==> src/rtl/uart_rx.sv <==
// uart_rx: 8N1 serial receiver with mid-bit sampling, framing-error detection and break hold-off.
module uart_rx #(
  parameter int CLKS_PER_BIT = 16
) (
  input  logic       i_clock,
  input  logic       i_reset_n,
  input  logic       i_signal,
  output logic [7:0] o_data,
  output logic       o_valid,
  output logic       o_frame_err,
  output logic       o_busy
);
  localparam int CW = $clog2(CLKS_PER_BIT);
  localparam logic [CW-1:0] LAST = CW'(CLKS_PER_BIT - 1);
  localparam logic [CW-1:0] HALF = CW'(CLKS_PER_BIT / 2 - 1);
  typedef enum logic [2:0] {IDLE, START, DATA, STOP, BREAK} state_t;
  state_t state, state_nx;
  logic [1:0] sync;
  logic rx_s;
  logic [CW-1:0] clk_cnt, cnt_nx;
  logic [2:0] bit_idx, idx_nx;
  logic [7:0] shreg, sh_nx, data_nx;
  logic valid_nx, ferr_nx;
  assign rx_s = sync[1];
  assign o_busy = state != IDLE;
  always_ff @(posedge i_clock) begin
    if (!i_reset_n) begin
      sync        <= 2'b11;
      state       <= IDLE;
      clk_cnt     <= '0;
      bit_idx     <= '0;
      shreg       <= '0;
      o_data      <= '0;
      o_valid     <= 1'b0;
      o_frame_err <= 1'b0;
    end else begin
      sync        <= {sync[0], i_signal};
      state       <= state_nx;
      clk_cnt     <= cnt_nx;
      bit_idx     <= idx_nx;
      shreg       <= sh_nx;
      o_data      <= data_nx;
      o_valid     <= valid_nx;
      o_frame_err <= ferr_nx;
    end
  end
  // Bit timer free-runs in the timed states and is cleared at every sample point.
  always_comb begin
    state_nx = state;
    cnt_nx   = clk_cnt + 1'b1;
    idx_nx   = bit_idx;
    sh_nx    = shreg;
    data_nx  = o_data;
    valid_nx = 1'b0;
    ferr_nx  = 1'b0;
    case (state)
      IDLE: begin
        cnt_nx = '0;
        if (!rx_s) state_nx = START;
      end
      START: if (clk_cnt == HALF) begin
        cnt_nx   = '0;
        idx_nx   = '0;
        state_nx = rx_s ? IDLE : DATA;
      end
      DATA: if (clk_cnt == LAST) begin
        cnt_nx = '0;
        sh_nx  = {rx_s, shreg[7:1]};
        idx_nx = bit_idx + 1'b1;
        if (bit_idx == 3'd7) state_nx = STOP;
      end
      STOP: if (clk_cnt == LAST) begin
        cnt_nx   = '0;
        valid_nx = rx_s;
        ferr_nx  = !rx_s;
        data_nx  = rx_s ? shreg : o_data;
        state_nx = rx_s ? IDLE : BREAK;
      end
      BREAK: begin
        cnt_nx = '0;
        if (rx_s) state_nx = IDLE;
      end
      default: state_nx = IDLE;
    endcase
  end
endmodule

==> config.mk <==
export PLATFORM = ihp-sg13g2
export DESIGN_NAME = uart_rx
export DESIGN_NICKNAME = d
export VERILOG_FILES = /design/src/rtl/uart_rx.sv
export SDC_FILE = /design/constraint.sdc
export NUM_CORES = 1
export LEC_CHECK = 0
export BUFFER_PORTS_ARGS = -buffer_cell sg13g2_buf_4
export CAP_MARGIN = 20
export CELL_PAD_IN_SITES_DETAIL_PLACEMENT = 0
export CELL_PAD_IN_SITES_GLOBAL_PLACEMENT = 2
export CORE_ASPECT_RATIO = 1.5
export CORE_MARGIN = 18
export CORE_UTILIZATION = 30
export CTS_CLUSTER_SIZE = 5
export DETAILED_ROUTE_END_ITERATION = 8
export PLACE_DENSITY_LB_ADDON = 0.12
export SYNTH_ARGS = -nofsm -noshare
export SYNTH_HDL_FRONTEND = slang
export SYNTH_SLANG_ARGS = --single-unit
==> constraint.sdc <==
create_clock -name i_clock -period 2.3 [get_ports i_clock]
set_clock_uncertainty 0.15 [all_clocks]
set_input_delay 0.115 -clock i_clock [delete_from_list [all_inputs] [get_ports i_clock]]
set_output_delay 0.115 -clock i_clock [all_outputs]
set_load 0.05 [all_outputs]
==> qor.csv, run 1 <==
metric,value,unit
Synth area leader,dfrbpq_1,
max cap viols,0,
Setup CP Type,reg2reg,
Finished Layout Cells,197,
unrepaired setup endpoints after global routing,no,
largest net degree at the start of global routing,9,
"Buf+Inv Stages, Crit Path",1,
setup TNS,0,ns
Gate Count Post-Synth,142,
post-synthesis average cell area,17.9,µm²
drc violations,0,
Die ar.,16500,µm²
global-route wire length before repair,6730,µm
hold path depth,1,
# clock sinks,30,
Skew-Pair Late Insertion Delay,0.22,ns
"flops & latches, synth",30,
Post-layout nets,200,
number of cell rows,29,
Synth warnings,1,
crit-path leading delay family,simple AND/OR/NAND/NOR gates,
total global-route track usage,3.92,%
r2r worst-path depth,5,
worst hold endpoint,sync[1],
f_max,0.702,GHz
WP data arrival,1.38,ns
worst r2r src,state[0],
"Clk pin slew, worst setup/hold paths",0.04,ns
H-Tree Depth,3,
dpl cell area,2930,µm²
share of cells above drive strength 1,11.7,%
WL final,4160,µm
worst vdd ir,1.75,mV
"slowest stage delay, CP",0.25,ns
worst path required time,2.25,ns
Worst Hold Class,reg2reg,
die width,111,µm
"reg-to-reg slack, setup",0.88,ns
max-fanout violation count,0,
slowest cell on the critical path,dfrbpq_1,
CTS root buf,buf_4,
Hold Path Origin,sync[0],
initial core utilization,31.0,%
part of the Yosys area used for sequential elements,57.8,%
vias per std cell,5.48,
Clock power frac,23.7,%
Setup Viol. Count Final,0,
Synth top area share,57.8,%
final hold violation count,0,
critical path peak fanout,8,
Final Max Slew Viols,0,
Post-CTS Setup Bufs,0,
I/O pin total,14,
initial antenna violation count,0,
CTS Buffer Depth,2,
post-synthesis cell type count,23,
post-CTS resize count,0,
Least-Margin Pin Slew,0.285,ns
GP Congestion,0.454,
P&R area growth vs syn,22.0,%
n_diodes,0,
CTS tree,done,
final critical delay including setup and external delays,1.42,ns
Seq pwr share,65.6,%
startpoint types,flop,
Placed Cells incl. Taps,184,
Switching Power,0.217,mW
switching part of the total power,19.0,%
DRT iter0 DRCs,47,
Avg WL per Cell,21.1,µm
most frequent cells in the layout,"dfrbpq_1, tiehi, buf_4, nand2_1, o21ai_1",
TritonRoute pass-1 iters,4,
R2R Path End,shreg[0],
dpl hpwl,3180,µm
period utilization,61.9,%
crit path cell chain,"nor2_1, nand3_1, buf_1, mux2_1, and2_1",
port bufs,13,
post-route cell area,3100,µm²
Slew HR,88.6,%
TritonCTS Buffers,9,
Comb power frac,10.6,%
pwr dens,367,nW/µm²
total power,1.14,mW
routed vias,1079,
CP Capture Type,flop,
vias in the first global route,1120,
# Taps,0,
Die Ht,149,µm
remaining antenna violation count after routing,0,
top post-synthesis cells by area,"dfrbpq_1, mux2_1, nand2_1",
cell-internal power,0.923,mW
Pleak,330,nW
Congestion Overflow GR,0,
status,"complete, no violations",
"Cell Area, Synth",2540,µm²
Core Area,8210,µm²
## layer usage
| layer | GRT usage (%) | wire, µm |
|---|---|---|
| Metal2 | 9.82 | 2230 |
| Metal3 | 6.30 | 1890 |
| Metal4 | 0 | 42 |
| Metal5 | 0 | 0 |
## synthesized netlist by cell type
cell type,n
nand2b_1,5
nor4_1,3
tiehi,1
buf_4,2
nor2_2,1
nor2b_1,1
nor2_1,12
xnor2_1,4
a21oi_1,12
nor3_1,3
dfrbpq_1,30
nand3b_1,2
a221oi_1,1
mux2_1,8
a22oi_1,1
and4_1,1
inv_1,5
nand3_1,3
o21ai_1,13
and2_1,12
buf_1,4
nand2_1,17
xor2_1,1
## final cells by class
class	count	area, µm²
inverters	5	27.2
repair buffers	21	265
flip-flops and latches	30	1470
multi-input cells	100	982
clock inverters	2	10.9
fillers	536	5110
tie cells	30	218
clock buffers	9	131
## worst reg2reg max path: cells and delay by family (launching register included)
family,cells,stage delay (ns)
simple gates,3,0.50
flops,1,0.25
buf+inv,1,0.23
mux,1,0.18
## state kept, by name (all words and copies together) (netlist names)
register and count:
state 3, bit_idx 3, o_frame_err 1, o_valid 1
shreg 8, o_data 8, clk_cnt 4, sync 2
## through the flow
stage	utilization [%]	setup slack (ns)	hold slack [ns]
floorplan	-	1.18	0.0618
CTS	37.8	0.852	0.126
global placement	35.7	0.856	0.109
detailed placement	35.7	0.884	0.116
finish	37.8	0.876	0.122
global route	37.8	0.720	0.130
## power groups by stage
stage | sequential (mW) | clock (mW) | combinational (mW)
global route | 0.750 | 0.301 | 0.135
floorplan | 0.751 | 0 | 0.0883
CTS | 0.748 | 0.280 | 0.123
finish | 0.748 | 0.271 | 0.121
global placement | 0.755 | 0 | 0.118
detailed placement | 0.755 | 0 | 0.120
## what timing repair did
item,CTS,global route
endpoints found under the hold margin,5,0
hold buffers,2,0
endpoints found under the setup margin,0,0
## worst max path at each step
stage,from,end,slack [ns],cells after the start
6_report,state[0],shreg[0],0.88,5
5_1_grt,state[0],shreg[0],0.72,5
4_1_cts,state[0],shreg[4],0.85,5
3_5_place_dp,state[0],shreg[2],0.88,5
3_3_place_gp,state[0],shreg[4],0.86,5
2_1_floorplan,clk_cnt[3],shreg[1],1.18,5
## cells by family (layout without fill, tap and decap cells)
group / count (synthesis) / count (layout) / synth area share [%]
buf+inv: 11 / 37 / 3.35
mux: 8 / 8 / 5.71
simple gates: 60 / 60 / 20.1
xor+xnor: 5 / 5 / 2.85
flops: 30 / 30 / 57.8
other cells: 1 / 30 / 0.285
compound gates: 27 / 27 / 9.91
(Power assumes the default switching activity.)
==> run 2: changes to the inputs <==
- clock period: 2.3 -> 1.25 ns (I/O delays scaled with it)
==> run 2 against run 1 <==
Compared with the run above:
- highest routed layer unchanged
- power rose by 88%
- first-iteration DRC count rose by 45%
- clock power rose by 86%
==> qor.csv, run 2 (same netlist as run 1, synthesis figures left out) <==
metric,value,unit,change
status,"complete, no violations",,
worst r2r src,clk_cnt[1],,
P&R area growth vs syn,29.0,%,
number of cell rows,29,,unchanged
n_diodes,0,,unchanged
Skew-Pair Late Insertion Delay,0.22,ns,about the same
slowest cell on the critical path,dfrbpq_2,,
worst hold endpoint,sync[1],,
Worst Hold Class,reg2reg,,
Slew HR,91.8,%,+3.2 points
filler instances,539,,+0.56%
CTS tree,done,,
startpoint types,flop,,
routed vias,1133,,+5.0%
most frequent cells in the layout,"tiehi, dfrbpq_1, buf_4, nand2_1, buf_1",,
"Clk pin slew, worst setup/hold paths",0.04,ns,about the same
Least-Margin Pin Slew,0.204,ns,-0.0809 ns
max-fanout violation count,0,,unchanged
# clock sinks,30,,unchanged
I/O pin total,14,,unchanged
"most common cell after layout, fill and taps aside",tiehi,,
Congestion Overflow GR,0,,unchanged
remaining antenna violation count after routing,0,,unchanged
R2R Path End,o_data[3],,
global-route wire length before repair,7240,µm,+7.6%
Metal2 WL,2440,µm,+9.8%
worst vdd ir,6.75,mV,+290%
largest net degree at the start of global routing,9,,unchanged
initial antenna violation count,0,,unchanged
vias in the first global route,1172,,+4.6%
Final Max Slew Viols,0,,unchanged
H-Tree Depth,3,,unchanged
f_max,0.851,GHz,+21%
"reg-to-reg slack, setup",0.08,ns,-0.80 ns
dpl ws,0.0215,ns,-0.862 ns
Setup CP Type,reg2reg,,
post-layout util,40.0,%,+2.2 points
Setup Viol. Count Final,0,,unchanged
r2r worst-path depth,6,,+1
Hold Path Origin,sync[0],,
hold path depth,1,,unchanged
top flop regs,"o_data: 8 flops, shreg: 8 flops, clk_cnt: 4 flops",,
"slowest stage delay, CP",0.20,ns,-0.05 ns
WP data arrival,1.12,ns,-0.26 ns
final worst setup slack,0.0756,ns,-0.800 ns
final hold violation count,0,,unchanged
max cap viols,0,,unchanged
dpl hpwl,3280,µm,+3.1%
total global-route track usage,4.27,%,+0.35 points
DRT iter0 DRCs,68,,+45%
die width,111,µm,unchanged
CTS Buffer Depth,2,,unchanged
WL final,4530,µm,+9.0%
Post-layout nets,215,,+7.5%
Die ar.,16500,µm²,unchanged
port bufs,13,,unchanged
# Taps,0,,unchanged
Avg WL per Cell,21.4,µm,+1.2%
routed wl Metal4,174,µm,+310%
dpl cell area,3010,µm²,+2.8%
initial core utilization,31.0,%,unchanged
critical path peak fanout,8,,unchanged
share of cells above drive strength 1,16.0,%,+4.4 points
setup TNS,0,ns,unchanged
CP Capture Type,flop,,
worst path required time,1.20,ns,-1.05 ns
TritonCTS Buffers,9,,unchanged
Max Used Layer,Metal4,,
drc violations,0,,unchanged
vias per std cell,5.34,,-2.4%
crit path cell chain,"and4_1, nand3_1, buf_2, buf_4, o21ai_1, a21oi_1",,
post-route cell area,3280,µm²,+5.7%
final critical delay including setup and external delays,1.17,ns,-0.250 ns
Core Area,8210,µm²,unchanged
Die Ht,149,µm,unchanged
GP Congestion,0.455,,+0.29%
pwr dens,653,nW/µm²,+78%
Metal3 routed WL,1910,µm,+1.3%
TritonRoute pass-1 iters,4,,unchanged
CTS root buf,buf_4,,
period utilization,94.0,%,+32 points
Hold WS,0.127,ns,+0.00444 ns
Pleak,318,nW,-3.6%
run 2: cell count changes in the layout (fill, tap and decap cells not counted):
cell	delta
buf_1	+10
dfrbpq_1	-4
dfrbpq_2	+4
buf_4	+2
buf_8	+2
a21oi_1	-1
a21oi_2	+1
buf_2	+1
nor3_1	-1
nor3_2	+1
run 2: layout make-up:
| cell class | instances | area, µm² | share of cell area, % |
|---|---|---|---|
| Inverter | 5 | 27.2 | 0.830 |
| Clock buffer | 9 | 131 | 3.98 |
| Multi-Input combinational cell | 100 | 994 | 30.3 |
| Clock inverter | 2 | 10.9 | 0.332 |
| Tie cell | 30 | 218 | 6.64 |
| Sequential cell | 30 | 1480 | 45.0 |
| Timing Repair Buffer | 36 | 423 | 12.9 |
run 2: stage by stage:
stage / power [mW] / std cells
finish: 2.14 / 212
global placement: 1.63 / 194
detailed placement: 1.63 / 194
CTS: 2.15 / 207
global route: 2.25 / 212
floorplan: 1.54 / 171
run 2: worst max-delay path by stage:
stage / start / endpoint / cells after the start / slack [ns]
after floorplan: clk_cnt[3] / shreg[1] / 5 / 0.13
after global placement: state[0] / state[0] / 6 / 0.05
after detailed placement: clk_cnt[2] / shreg[1] / 5 / 0.02
after CTS: clk_cnt[2] / shreg[4] / 5 / 0.002
after global routing: state[2] / bit_idx[2] / 6 / -0.009
final: clk_cnt[1] / o_data[3] / 6 / 0.08
run 2: critical path, delay by kind of cell (launching register included):
family                 cells  cell delay [ns]
AO/OA/AOI/OAI              2             0.16
buffers and inverters      2             0.21
flip-flops                 1             0.20
AND/OR/NAND/NOR            2             0.33
run 2: what timing repair did:
item	4_1_cts	5_1_grt
pin swaps	0	4
setup buffers	0	5
hold buffers	2	0
endpoints found under the setup margin	8	20
resized for setup	1	7
endpoints found under the hold margin	5	0
run 2: per-layer routing:
layer | vias to the layer above | global-route usage [%]
Metal5 | - | 0
Metal3 | 25 | 6.41
Metal1 | 612 | -
Metal2 | 496 | 11.0
Metal4 | 0 | 0.293
run 2: where the power goes:
group | total, mW | switching [mW] | internal (mW)
clock | 0.503 | 0.236 | 0.267
sequential | 1.37 | 0.0255 | 1.35
combinational | 0.266 | 0.160 | 0.106
total | 2.14 | 0.421 | 1.72
